===== config.mk =====
export PLATFORM = asap7
export DESIGN_NAME = rotl_seq_flat
export DESIGN_NICKNAME = d
export VERILOG_FILES = /design/src/rtl/rotl_seq_pkg.sv /design/src/rtl/rotl_seq_if.sv /design/src/rtl/rotl_seq.sv /design/src/flat_wrapper.sv
export SDC_FILE = /design/constraint.sdc
export NUM_CORES = 1
export LEC_CHECK = 0
export BUFFER_PORTS_ARGS = -buffer_cell BUFx2_ASAP7_75t_R
export CELL_PAD_IN_SITES_DETAIL_PLACEMENT = 0
export CELL_PAD_IN_SITES_GLOBAL_PLACEMENT = 1
export CORE_ASPECT_RATIO = 1.25
export CORE_UTILIZATION = 40
export CORNER = WC
export DETAILED_ROUTE_END_ITERATION = 16
export HOLD_SLACK_MARGIN = 10.0
export PLACE_DENSITY = 0.9
export RECOVER_POWER = 25
export SKIP_LAST_GASP = 1
export SYNTH_ARGS = -nofsm -noshare
export SYNTH_HDL_FRONTEND = slang
export SYNTH_SLANG_ARGS = --single-unit

===== constraint.sdc =====
# times in ps, capacitances in fF
create_clock -name clock -period 460 [get_ports clock]
set_input_delay 92 -clock clock [delete_from_list [all_inputs] [get_ports clock]]
set_output_delay 92 -clock clock [all_outputs]
set_load 2 [all_outputs]

===== src/rtl/rotl_seq_pkg.sv =====
// rotl_seq_pkg: shared widths and FSM state encoding for the rotate-left sequencer
package rotl_seq_pkg;
  localparam int WIDTH = 32;
  localparam int CNT_W = 5;
  typedef enum logic [1:0] {
    IDLE  = 2'd0,
    SHIFT = 2'd1,
    DONE  = 2'd2
  } state_e;
endpackage


===== src/rtl/rotl_seq_if.sv =====
// rotl_seq_if: control/data bundle between a requester and the rotate-left sequencer
interface rotl_seq_if #(
  parameter int WIDTH = rotl_seq_pkg::WIDTH,
  parameter int CNT_W = rotl_seq_pkg::CNT_W
);
  logic             start;
  logic             clear;
  logic             hold;
  logic [WIDTH-1:0] load_data;
  logic [CNT_W-1:0] amount;
  logic [WIDTH-1:0] result;
  logic             serial_out;
  logic             busy;
  logic             done;
  modport master (
    output start, clear, hold, load_data, amount,
    input  result, serial_out, busy, done
  );
  modport slave (
    input  start, clear, hold, load_data, amount,
    output result, serial_out, busy, done
  );
endinterface


===== src/rtl/rotl_seq.sv =====
// rotl_seq: loadable circular shifter rotating left one place per clock, MSB-first serial out
module rotl_seq
  import rotl_seq_pkg::*;
#(
  parameter int WIDTH = rotl_seq_pkg::WIDTH,
  parameter int CNT_W = rotl_seq_pkg::CNT_W
) (
  input logic   clock,
  input logic   reset,
  rotl_seq_if.slave bus
);
  state_e           state_q, state_d;
  logic [WIDTH-1:0] result_q, result_d;
  logic [CNT_W-1:0] cnt_q, cnt_d;
  logic             serial_q, serial_d;
  always_ff @(posedge clock or posedge reset) begin
    if (reset) begin
      state_q  <= IDLE;
      result_q <= '0;
      cnt_q    <= '0;
      serial_q <= 1'b0;
    end else begin
      state_q  <= state_d;
      result_q <= result_d;
      cnt_q    <= cnt_d;
      serial_q <= serial_d;
    end
  end
  always_comb begin
    state_d  = state_q;
    result_d = result_q;
    cnt_d    = cnt_q;
    serial_d = serial_q;
    if (bus.clear) begin
      state_d  = IDLE;
      result_d = '0;
      cnt_d    = '0;
      serial_d = 1'b0;
    end else begin
      case (state_q)
        IDLE: if (bus.start) begin
          result_d = bus.load_data;
          cnt_d    = bus.amount;
          state_d  = (bus.amount != '0) ? SHIFT : DONE;
        end
        SHIFT: if (!bus.hold) begin
          result_d = {result_q[WIDTH-2:0], result_q[WIDTH-1]};
          serial_d = result_q[WIDTH-1];
          cnt_d    = cnt_q - 1'b1;
          state_d  = (cnt_q == CNT_W'(1)) ? DONE : SHIFT;
        end
        DONE:    state_d = IDLE;
        default: state_d = IDLE;
      endcase
    end
  end
  assign bus.result     = result_q;
  assign bus.serial_out = serial_q;
  assign bus.busy       = (state_q != IDLE);
  assign bus.done       = (state_q == DONE);
endmodule


===== src/flat_wrapper.sv =====
// flat-port wrapper written by rule: the top's interface ports become plain ports
module rotl_seq_flat import rotl_seq_pkg::*;
#(
  parameter int WIDTH = rotl_seq_pkg::WIDTH,
  parameter int CNT_W = rotl_seq_pkg::CNT_W
)
  (clock, reset, bus_start, bus_clear, bus_hold, bus_load_data, bus_amount, bus_result, bus_serial_out, bus_busy, bus_done);
  rotl_seq_if #(.WIDTH(WIDTH), .CNT_W(CNT_W)) bus_i ();
  input logic clock;
  input logic reset;
  input wire logic [$bits(bus_i.start)-1:0] bus_start;
  input wire logic [$bits(bus_i.clear)-1:0] bus_clear;
  input wire logic [$bits(bus_i.hold)-1:0] bus_hold;
  input wire logic [$bits(bus_i.load_data)-1:0] bus_load_data;
  input wire logic [$bits(bus_i.amount)-1:0] bus_amount;
  output wire logic [$bits(bus_i.result)-1:0] bus_result;
  output wire logic [$bits(bus_i.serial_out)-1:0] bus_serial_out;
  output wire logic [$bits(bus_i.busy)-1:0] bus_busy;
  output wire logic [$bits(bus_i.done)-1:0] bus_done;
  assign bus_i.start = bus_start;
  assign bus_i.clear = bus_clear;
  assign bus_i.hold = bus_hold;
  assign bus_i.load_data = bus_load_data;
  assign bus_i.amount = bus_amount;
  assign bus_result = bus_i.result;
  assign bus_serial_out = bus_i.serial_out;
  assign bus_busy = bus_i.busy;
  assign bus_done = bus_i.done;
  rotl_seq #(.WIDTH(WIDTH), .CNT_W(CNT_W)) u_core (.clock(clock), .reset(reset), .bus(bus_i));
endmodule

Word level (Yosys, flattened, before mapping)
Cells that the tools add are included.
{"block": "word_totals", "regBits": 40, "input_bits": 42, "out_inout_bits": 35, "wordCells": 36}
{"block": "classes", "addsub": 1, "eq_ne": 6, "muxes": 17, "n_reduce_logical": 8}
{"operator": "two-way mux 32 bit", "n": 3}
{"operator": "one-hot mux 32 bit (2 select lines)", "n": 1}
{"operator": "two-way mux 5 bit", "n": 3}
{"operator": "two-way mux 2 bit", "n": 5}
{"operator": "one-hot mux 5 bit (2 select lines)", "n": 1}
{"operator": "inequality test 3 bit (second input constant)", "n": 2}
{"operator": "== test 5 x 1 -> 1 bit (second input constant)", "n": 1}
{"operator": "nonzero test 5 bit", "n": 1}
{"operator": "subtractor 5 x 1 -> 5 bit (second input constant)", "n": 1}
{"operator": "one-hot mux 2 bit (2 select lines)", "n": 1}
{"operator": "AND reduction 2 bit", "n": 2}
{"operator": "nonzero test 2 bit", "n": 2}
{"operator": "two-way mux 1 bit", "n": 3}
{"operator": "AND reduction 3 bit", "n": 1}
{"operator": "nonzero test 3 bit", "n": 1}
{"operator": "== test 2 x 1 -> 1 bit (second input constant)", "n": 1}
{"operator": "== test 2 bit (second input constant)", "n": 1}
{"operator": "logical NOT 2 bit", "n": 1}
{"operator": "inequality test 2 bit (second input constant)", "n": 1}

Logic depth before layout (Yosys ltp)
Gate-level depths: netlist of run 1.
{"block": "logic_depth", "word_depth": 5, "ltp_mapped": 6, "depth_no_buf": 4}

Worst setup path after synthesis of run 1
Ideal clock, no wire load.
{"block": "synth_path", "path_type": "reg-to-reg", "start": "register u_core.state_q[0]", "end": "register u_core.result_q[10], in the netlist u_core.bus.result[10]", "setup_time_ps": 34.8, "t_arrival_ps": 315.5, "required_ps": 425.2, "slack_ps": 109.7, "path_stages_with_launch": 7, "path_buffers": 2, "synth_period_minus_slack_ps": 350.3, "path_cell_list": "DFFASRHQNx1 > INVx1 > BUFx3 > BUFx3 > AND3x1 > OA211x2 > AO21x1"}
{"block": "synth_between", "elab_chain_len": 3, "word_cells_on_any_way": 8, "cone_classes": "eq/ne (3); mux (2); reduce/logical (3)"}
{"item": "start: declaration", "line_no": "rotl_seq.sv:12", "source": "state_e state_q, state_d;"}
{"item": "start signal: assignment", "line_no": "rotl_seq.sv:23", "source": "state_q <= state_d;"}
{"item": "== test 2 x 1 -> 1 bit / logical NOT 2 bit (equally long branches)", "line_no": "rotl_seq.sv:40", "source": "case (state_q)"}
{"item": "inequality test 3 bit (no line) (tied with other cells)"}
{"item": "AND reduction 3 bit (no line) / two-way mux 32 bit (equally long branches)"}
{"item": "end signal: assignment", "line_no": "rotl_seq.sv:24", "source": "result_q <= result_d;"}
{"item": "end: declaration", "line_no": "rotl_seq.sv:13", "source": "logic [WIDTH-1:0] result_q, result_d;"}
Parallel ways exist; a longest one is shown, timed or not.
A chain may end at the register's enable or synchronous reset.

Worst setup path in the final report of run 1
{"block": "layout_path", "start": "register u_core.state_q[1]", "end": "output port bus_busy"}
{"block": "layout_between", "elab_chain_len": 1}
{"item": "nonzero test 2 bit", "line_no": "rotl_seq.sv:59", "source": "assign bus.busy = (state_q != IDLE);"}
{"item": "end: declaration", "line_no": "flat_wrapper.sv:18", "source": "output wire logic [$bits(bus_i.busy)-1:0] bus_busy;"}
No other way between the ends.

==> flow_summary.json, run 1 <==
{
  "status": "finished with violations",
  "violations": "slew limit",
  "yosysTopAreaCell": "DFFASRHQNx1",
  "synth_comb_area_leader": "compound AO/OA/AOI/OAI gates",
  "synth_compound_area_frac": 0.320,
  "gp_congestion": 0.526,
  "via_per_inst": 6.50,
  "seq_area_um2": 15.2,
  "fill_cells": 514,
  "min_period_ps": 439,
  "drt_iter0_drc": 74,
  "finalClockSkew_ps": 8.21,
  "p_per_area_nw_per_um2": 4130,
  "cts.sinks": 40,
  "synth_area_um2": 36.4,
  "hpwlAfterDp_um": 633,
  "clock_latency_ps": 81,
  "synth_xor_area_frac": 0,
  "slew_headroom": -0.0575,
  "yosysWarnings": 1,
  "yosysTopAreaCellShare": 0.416,
  "clk_pin_slew_ps": 55,
  "drc_errors": 0,
  "num_rows": 39,
  "cts_tree": "built",
  "tns_ps": 0,
  "antenna_cells": 0,
  "cts_buffers": 5,
  "layout_common_cells": "BUFx2 (89), INVx1 (40), DFFASRHQNx1 (40), TIEHIx1 (40), AND3x1 (38)",
  "area_growth_pct": 25.1,
  "cts-root-buf": "BUFx2",
  "die_y_um": 12.7,
  "final_common_cell": "BUFx2",
  "dieArea_um2": 133,
  "rsz0062_at_grt": "false",
  "track_usage": 0.0783,
  "synth.area.top_cells": "DFFASRHQNx1 (42%), OA21x2 (10%), OA211x2 (9.9%)",
  "avgSynthCellArea_um2": 0.127,
  "endpoint_kind": "output port",
  "synth_cells": 287,
  "ys_seq_area_frac": 0.416,
  "start_kind": "register",
  "cp.arrival_ps": 347,
  "crit_path_max_fanout": 31,
  "ys_ff_latch": 40,
  "nets": 436,
  "coreArea_um2": 89.3,
  "vdd_drop_max_mv": 1.20,
  "p_leak_uw": 0.488,
  "finalSetupViolations": 0,
  "multiInputGateArea_um2": 17.2,
  "finalCritPeriodShare": 0.955,
  "grt_pass1_wl_um": 1370,
  "drt_first_pass_iters": 4,
  "finalHoldViolCount": 0,
  "grt_max_degree": 41,
  "io_buffers": 76,
  "overflow": 0,
  "worst_slew_pin_slew_ps": 338,
  "clockBufferDepth": 2,
  "htree_num_levels": 2,
  "vias": 3066,
  "synthSimpleGateAreaFrac": 0.153,
  "maxSlewViolCount": 26,
  "fmax_ghz": 2.28,
  "drive_above_1_share": 0.437,
  "ant_nets": 0,
  "holdWs_ps": 46.8,
  "initial_utilization": 0.408,
  "r2r_setup_slack_ps": 31,
  "hp-class": "input pin to register",
  "synth_cell_types": 20,
  "ioPinCount": 77,
  "wl_um": 845,
  "cap_viol_max_count": 0,
  "grt_pass1_vias": 3015,
  "die_width_um": 10.5,
  "crit_type": "register to output port",
  "synth_fa_ha_area_frac": 0,
  "wire_per_inst_um": 1.79,
  "crit_required_ps": 368
}
## metrics by stage
stage / setup WS [ps] / power [uW] / cells / cell area, um^2 / util
CTS: 3.56 / 189 / 472 / 45.6 / 0.511
floorplan: 110 / 135 / 326 / 38.1 / -
finish: 20.8 / 188 / 472 / 45.6 / 0.511
detailed placement: 39.2 / 153 / 464 / 45.0 / 0.504
global route: 6.05 / 196 / 472 / 45.6 / 0.511
global placement: 42.9 / 152 / 464 / 45.0 / 0.504
## cell families after synthesis
family	after synthesis
other cells	1
simple gates	62
buf+inv	71
flops	40
compound gates	113
## flip-flops by register name, summed over array words and instances, names as in the netlist
register               cells
u_core.bus.serial_out      1
u_core.state_q             2
u_core.cnt_q               5
u_core.bus.result         32
## Yosys cell counts
cell         number
AO21x1           37
AO32x1            3
AND2x2            5
BUFx2            25
OAI21x1           2
NAND2x1           3
TIEHIx1           1
DFFASRHQNx1      40
AND4x1            5
AND3x1           38
NOR2x1            4
OA21x2           37
OR5x1             2
INVx1            42
AO221x1           1
BUFx3             4
OAI22x1           2
OA211x2          31
OR3x1             4
OR4x1             1
## routing by layer
layer  routed length [um]  vias up  GRT usage
M1                      -     1175          -
M4                     64       53     0.0195
M3                    447      197      0.172
M5                     46        0     0.0317
M7                      0        -          0
M6                      0        0          0
M2                    287     1641      0.157
## repair_timing
item	in CTS	in global routing
setup buffers	1	0
endpoints found under the setup margin	2	2
gates resized for setup	0	2
hold buffers	0	0
## worst paths after layout
| check | cells past startpoint | startpoint | end |
|---|---|---|---|
| worst min-delay path | 3 | bus_hold | u_core.bus.serial_out$_DFFE_PP0P_ |
| worst max-delay path | 3 | u_core.state_q[1]$_DFFE_PP0P_ | bus_busy |
| min in group asynchronous | 2 | reset | u_core.bus.result[5]$_DFFE_PP0P_ |
| worst max register to register | 6 | u_core.state_q[0]$_DFFE_PP0P_ | u_core.bus.result[25]$_DFFE_PP0P_ |
| max in group asynchronous | 3 | reset | u_core.bus.result[7]$_DFFE_PP0P_ |
| worst min register to register | 2 | u_core.bus.result[11]$_DFFE_PP0P_ | u_core.bus.result[11]$_DFFE_PP0P_ |
## power by group
part	switching, uW	leakage, uW	internal, uW
clock network	27.1	0.00684	10.3
registers	4.16	0.0788	64.9
logic	42.6	0.402	39.0
total	73.9	0.488	114
## cell type report
class                   count  area share
multi-input cells         175       0.378
flip-flops and latches     40       0.333
repair buffers             90       0.149
well taps                  78      0.0499
inverters                  42      0.0413
tie cells                  40      0.0384
clock buffers               5     0.00799
clock inverters             2     0.00320
## critical path, stage by stage, from the launching register on
cell	delay (ps)
DFFASRHQNx1	120
BUFx3	75
NAND2x1	30
BUFx2	38
Power figures use the tool's default switching activity.
==> inputs of run 2 (changes only) <==
--- a/config.mk
+++ b/config.mk
@@ -5,10 +5,12 @@
 export SDC_FILE = /design/constraint.sdc
 export NUM_CORES = 1
 export LEC_CHECK = 0
+export ABC_CLOCK_PERIOD_IN_PS = 460
 export BUFFER_PORTS_ARGS = -buffer_cell BUFx2_ASAP7_75t_R
 export CELL_PAD_IN_SITES_DETAIL_PLACEMENT = 0
 export CELL_PAD_IN_SITES_GLOBAL_PLACEMENT = 1
 export CORE_ASPECT_RATIO = 1.25
+export CORE_MARGIN = 2
 export CORE_UTILIZATION = 40
 export CORNER = WC
 export DETAILED_ROUTE_END_ITERATION = 16
==> run 2 against run 1 <==
Effect of this change:
- the run still ends with slew limit unresolved
- hold slack improved by 2.0 ps
- register-to-register slack improved by 22 ps
- combinational power fell by 0.5%
- total power fell by 0.77%
- clock power fell by 3%
- die area rose by 38%
- final cell count fell by 0.42%
- sequential power barely moved
- final area fell by 0.26%
- critical endpoint is now bus_done
==> flow_summary.json, run 2 (same netlist as run 1, synthesis figures left out) <==
{
  "status": "finished with violations",
  "violations": "slew limit",
  "io_buffers": 76,
  "crit_type": "register to output port",
  "cp_slowest_cell": "DFFASRHQNx1",
  "drt_first_pass_iters": 3,
  "clk_pin_slew_ps": 54,
  "gp_congestion": 0.529,
  "dieArea_um2": 184,
  "clock_latency_ps": 80,
  "p_seq_frac": 0.370,
  "cp.depth": 3,
  "vias": 3086,
  "htree_num_levels": 2,
  "min_period_ps": 444,
  "overflow": 0,
  "final_common_cell": "BUFx2",
  "finalClockSkew_ps": 8.57,
  "drc_errors": 0,
  "clockBufferDepth": 2,
  "cts-root-buf": "BUFx2",
  "die_y_um": 14.7,
  "r2r_cells": 6,
  "cp.arrival_ps": 352,
  "via_per_inst": 6.57,
  "track_usage": 0.0583,
  "grt_pass1_vias": 2750,
  "swShare": 0.388,
  "wire_per_inst_um": 1.90,
  "pwr-share-comb": 0.436,
  "drive_above_1_share": 0.437,
  "cts_hold_buf": 0,
  "power_frac_clock": 0.195,
  "endpoint_kind": "output port",
  "wl_um": 891,
  "p_per_area_nw_per_um2": 4110,
  "crit_path_max_fanout": 35,
  "p_int_uw": 114,
  "grt_max_degree": 41,
  "nets": 436,
  "cp_cell_sequence": "BUFx4, AND2x2, BUFx2",
  "die_width_um": 12.5,
  "crit_buf_inv": 2,
  "slew_headroom": -0.574,
  "drt_iter0_drc": 92,
  "p_leak_uw": 0.486,
  "antenna_cells": 0,
  "p_sw_uw": 72.5,
  "whs_path_depth": 3,
  "cts_buffers": 5,
  "fmax_ghz": 2.25,
  "num_rows": 38,
  "initial_utilization": 0.419,
  "crit_required_ps": 368,
  "start_kind": "register",
  "worst_slew_pin_slew_ps": 504,
  "layout_common_cells": "BUFx2 (91), INVx1 (40), DFFASRHQNx1 (40), TIEHIx1 (40), AND3x1 (38)",
  "grt_pass1_wl_um": 1380,
  "hp-class": "input pin to register",
  "cap_viol_max_count": 0,
  "cts_tree": "built",
  "holdWs_ps": 48.8,
  "finalCritPeriodShare": 0.966,
  "area_growth_pct": 24.8,
  "route.m4.wl_um": 100,
  "ioPinCount": 77,
  "coreArea_um2": 87.0,
  "rsz0062_at_grt": "false",
  "ant_nets": 0,
  "finalHoldViolCount": 0,
  "largest_reg_flops": 32,
  "cpLargestDelayFamily": "buffers and inverters",
  "finalSetupViolations": 0,
  "cts.sinks": 40,
  "m2_length_um": 304,
  "dr_wl_m3_um": 426,
  "maxSlewViolCount": 41,
  "hpwlAfterDp_um": 679,
  "max_stage_delay_ps": 104,
  "vdd_drop_max_mv": 1.39,
  "tns_ps": 0
}
## run 2: cell types whose count changed in the layout (fill, tap and decap cells not counted)
cell and change:
BUFx2 +2, INVx2 +1, INVx3 -1, BUFx3 -3, BUFx4 +1, BUFx6f -1, BUFx5 +1
## run 2: path summary, 6_finish.rpt
check | startpoint | endpoint | slack [ps]
worst min-delay path | bus_hold | u_core.bus.serial_out$_DFFE_PP0P_ | 49
max in group asynchronous | reset | u_core.cnt_q[2]$_DFFE_PP0P_ | 222
worst min register to register | u_core.bus.result[15]$_DFFE_PP0P_ | u_core.bus.result[15]$_DFFE_PP0P_ | 104
worst max register to register | u_core.state_q[0]$_DFFE_PP0P_ | u_core.bus.result[31]$_DFFE_PP0P_ | 53
worst max-delay path | u_core.state_q[0]$_DFFE_PP0P_ | bus_done | 16
min in group asynchronous | reset | u_core.bus.result[6]$_DFFE_PP0P_ | 144
## run 2: stage by stage
stage               power, uW  setup slack (ps)  std cells  utilization  instance area, um^2
global route              196             0.153        470        0.523                 45.5
floorplan                 135               110        326            -                 38.1
global placement          152              69.2        462        0.516                 44.9
CTS                       189              15.5        470        0.523                 45.5
finish                    187              15.6        470        0.523                 45.5
detailed placement        153              66.0        462        0.516                 44.9
## run 2: area by class of cell
cell class | count | area [um^2]
inverter | 42 | 1.87
clock buffer | 5 | 0.365
multi-input combinational | 175 | 17.2
tie | 40 | 1.75
timing repair buffer | 90 | 6.75
sequential | 40 | 15.2
clock inverter | 2 | 0.146
fill | 510 | 41.5
tap | 76 | 2.22
## run 2: power groups by stage
stage          combinational [uW]  clock (uW)  sequential (uW)
2_1_floorplan                64.1           0             70.5
3_3_place_gp                 81.2           0             71.1
3_5_place_dp                 81.4           0             71.2
4_1_cts                      82.3        37.2             69.1
5_1_grt                      86.5        39.8             69.5
6_report                     81.5        36.4             69.1
## run 2: tightest hold or removal path: cells and delay by family
kind,cells,cell delay (ps)
buffers and inverters,1,29
and+or+nand+nor,1,24
AOI/OAI and AO/OA,1,15
## run 2: repair_timing
item,in CTS,in global routing
setup endpoints to repair,2,0
gates resized for setup,1,0
setup buffers,1,0
## run 2: layer usage
metal / track usage / vias up / share of wire
M1: - / 1175 / -
M3: 0.116 / 213 / 0.48
M7: 0 / - / 0
M4: 0.0224 / 55 / 0.11
M2: 0.122 / 1643 / 0.34
M5: 0.0239 / 0 / 0.067
M6: 0 / 0 / 0
==> inputs of run 3 (changes only) <==
--- a/config.mk
+++ b/config.mk
@@ -5,8 +5,7 @@
 export SDC_FILE = /design/constraint.sdc
 export NUM_CORES = 1
 export LEC_CHECK = 0
-export ABC_CLOCK_PERIOD_IN_PS = 460
-export BUFFER_PORTS_ARGS = -buffer_cell BUFx2_ASAP7_75t_R
+export ABC_CLOCK_PERIOD_IN_PS = 370
 export CELL_PAD_IN_SITES_DETAIL_PLACEMENT = 0
 export CELL_PAD_IN_SITES_GLOBAL_PLACEMENT = 1
 export CORE_ASPECT_RATIO = 1.25
@@ -14,8 +13,9 @@
 export CORE_UTILIZATION = 40
 export CORNER = WC
 export DETAILED_ROUTE_END_ITERATION = 16
+export DONT_BUFFER_PORTS = 1
 export HOLD_SLACK_MARGIN = 10.0
-export PLACE_DENSITY = 0.9
+export PLACE_DENSITY = 0.82
 export RECOVER_POWER = 25
 export SKIP_LAST_GASP = 1
 export SYNTH_ARGS = -nofsm -noshare
==> constraint.sdc (replaced) <==
# times in ps, capacitances in fF
create_clock -name clock -period 370 [get_ports clock]
set_input_delay 74 -clock clock [delete_from_list [all_inputs] [get_ports clock]]
set_output_delay 74 -clock clock [all_outputs]
set_load 2 [all_outputs]
==> run 3 against run 2 <==
Effect of this change:
- the flow finishes with violations (setup timing)
- setup slack got worse by 30 ps
- utilization decreased by 2.9 points
- sequential power increased by 25%
- register-to-register slack got worse by 68 ps
- global-route usage increased by 0.41 points
- combinational power increased by 21%
- largest cell class unchanged
- largest power group unchanged
==> flow_summary.json, run 3 (same netlist as run 1, synthesis figures left out) <==
{
  "status": "finished with violations",
  "violations": "setup timing",
  "overflow": 0,
  "dieArea_um2": 184,
  "drt_first_pass_iters": 4,
  "clockBufferDepth": 2,
  "finalSetupViolations": 37,
  "pwr-share-comb": 0.410,
  "rsz0062_at_grt": "true",
  "die_y_um": 14.7,
  "seq_area_um2": 15.2,
  "worst_slew_pin_slew_ps": 311,
  "nets": 382,
  "crit_type": "register to register",
  "swShare": 0.367,
  "initial_utilization": 0.419,
  "p_seq_frac": 0.359,
  "slew_headroom": 0.0266,
  "grt_pass1_wl_um": 1430,
  "layout_common_cells": "INVx1 (40), DFFASRHQNx1 (40), TIEHIx1 (40)",
  "ioPinCount": 77,
  "drive_above_1_share": 0.350,
  "finalClockSkew_ps": 8.07,
  "cts-root-buf": "BUFx2",
  "drt_iter0_drc": 106,
  "r2r_setup_slack_ps": -14,
  "p_leak_uw": 0.458,
  "r2r-end": "u_core.cnt_q[3]$_DFFE_PP0P_",
  "holdPathEnd": "u_core.state_q[0]$_DFFE_PP0P_",
  "drc_errors": 0,
  "p_int_uw": 152,
  "holdWs_ps": 20.4,
  "htree_num_levels": 2,
  "hp-class": "input pin to register",
  "final_util": 0.494,
  "setup_ws_ps": -14.2,
  "hold_start": "bus_hold",
  "finalCritPeriodShare": 1.04,
  "min_period_ps": 384,
  "cts.sinks": 40,
  "crit_path_max_fanout": 5,
  "gp_congestion": 0.547,
  "multiInputGateArea_um2": 17.4,
  "fill_cells": 492,
  "cap_viol_max_count": 0,
  "cts_buffers": 5,
  "start_kind": "register",
  "finalHoldViolCount": 0,
  "maxSlewViolCount": 0,
  "whs_path_depth": 2,
  "antenna_cells": 0,
  "vias": 2915,
  "coreArea_um2": 87.0,
  "cp.arrival_ps": 437,
  "clock_latency_ps": 80,
  "ant_nets": 0,
  "io_buffers": 0,
  "crit_required_ps": 423,
  "wl_um": 980,
  "cts_tree": "built",
  "grt_pass1_vias": 2603,
  "tns_ps": -235,
  "vdd_drop_max_mv": 1.73,
  "die_width_um": 12.5,
  "clk_pin_slew_ps": 54,
  "num_rows": 38,
  "wire_per_inst_um": 2.36,
  "grt_max_degree": 27,
  "r2r-start": "u_core.state_q[0]$_DFFE_PP0P_",
  "p_sw_uw": 88.1,
  "power_frac_clock": 0.231,
  "area_growth_pct": 17.9,
  "p_per_area_nw_per_um2": 5600,
  "track_usage": 0.0624,
  "fmax_ghz": 2.60,
  "r2r_cells": 6,
  "endpoint_kind": "register",
  "largest_reg_flops": 32,
  "via_per_inst": 7.01,
  "hpwlAfterDp_um": 699
}
## run 3: what timing repair did
item / in CTS / in global routing
gates cloned: 2 / 4
setup buffers: 7 / 1
pin swaps: 0 / 2
hold endpoints to repair: 27 / 1
gates resized for setup: 9 / 11
hold buffers: 5 / 1
setup endpoints to repair: 39 / 38
## run 3: critical path: stages (launching register included)
cell and delay, ps:
DFFASRHQNx1 123, BUFx3 42, NOR2x1 19, OA21x2 58, BUFx6f 41, AND3x1 36, AO32x1 37
## run 3: power groups by stage
stage / registers [uW] / logic, uW / clock network [uW]
after global routing: 86.8 / 104 / 60.0
after global placement: 88.3 / 89.4 / 0
after CTS: 86.1 / 94.4 / 57.1
after detailed placement: 88.4 / 90.1 / 0
after floorplan: 87.6 / 79.6 / 0
final: 86.2 / 98.6 / 55.5
## run 3: worst max path at each step
| stage | cells past startpoint | slack [ps] | from | end |
|---|---|---|---|---|
| after floorplan | 6 | 20 | u_core.state_q[0]$_DFFE_PP0P_ | u_core.bus.result[10]$_DFFE_PP0P_ |
| after global placement | 6 | 2 | u_core.state_q[0]$_DFFE_PP0P_ | u_core.cnt_q[4]$_DFFE_PP0P_ |
| after detailed placement | 6 | -5 | u_core.state_q[0]$_DFFE_PP0P_ | u_core.cnt_q[4]$_DFFE_PP0P_ |
| after CTS | 2 | -9 | u_core.state_q[1]$_DFFE_PP0P_ | bus_busy |
| after global routing | 3 | -27 | u_core.state_q[1]$_DFFE_PP0P_ | bus_done |
| final | 6 | -14 | u_core.state_q[0]$_DFFE_PP0P_ | u_core.cnt_q[3]$_DFFE_PP0P_ |
## run 3: cell type report
class                           instances  area share
Sequential cell                        40       0.353
Timing Repair Buffer                   36      0.0896
Tie cell                               40      0.0407
Multi-Input combinational cell        175       0.405
Clock buffer                            7      0.0166
Inverter                               42      0.0434
Tap cell                               76      0.0516
## run 3: routing by layer
metal,global-route usage,wire length [um],part of all wire,up-vias
M3,0.119,471,0.48,208
M7,0,0,0,-
M1,-,-,-,1067
M4,0.0292,108,0.11,56
M5,0.0288,75,0.077,2
M6,0,0,0,0
M2,0.131,325,0.33,1582
## run 3: through the flow
step                area (um^2)  total power (uW)  cells  worst slack [ps]
global route               43.0               251    416             -26.9
detailed placement         40.1               178    390             -5.33
CTS                        42.2               238    411             -9.41
global placement           40.1               178    390              1.97
finish                     43.0               240    416             -14.2
floorplan                  38.1               167    326              19.7
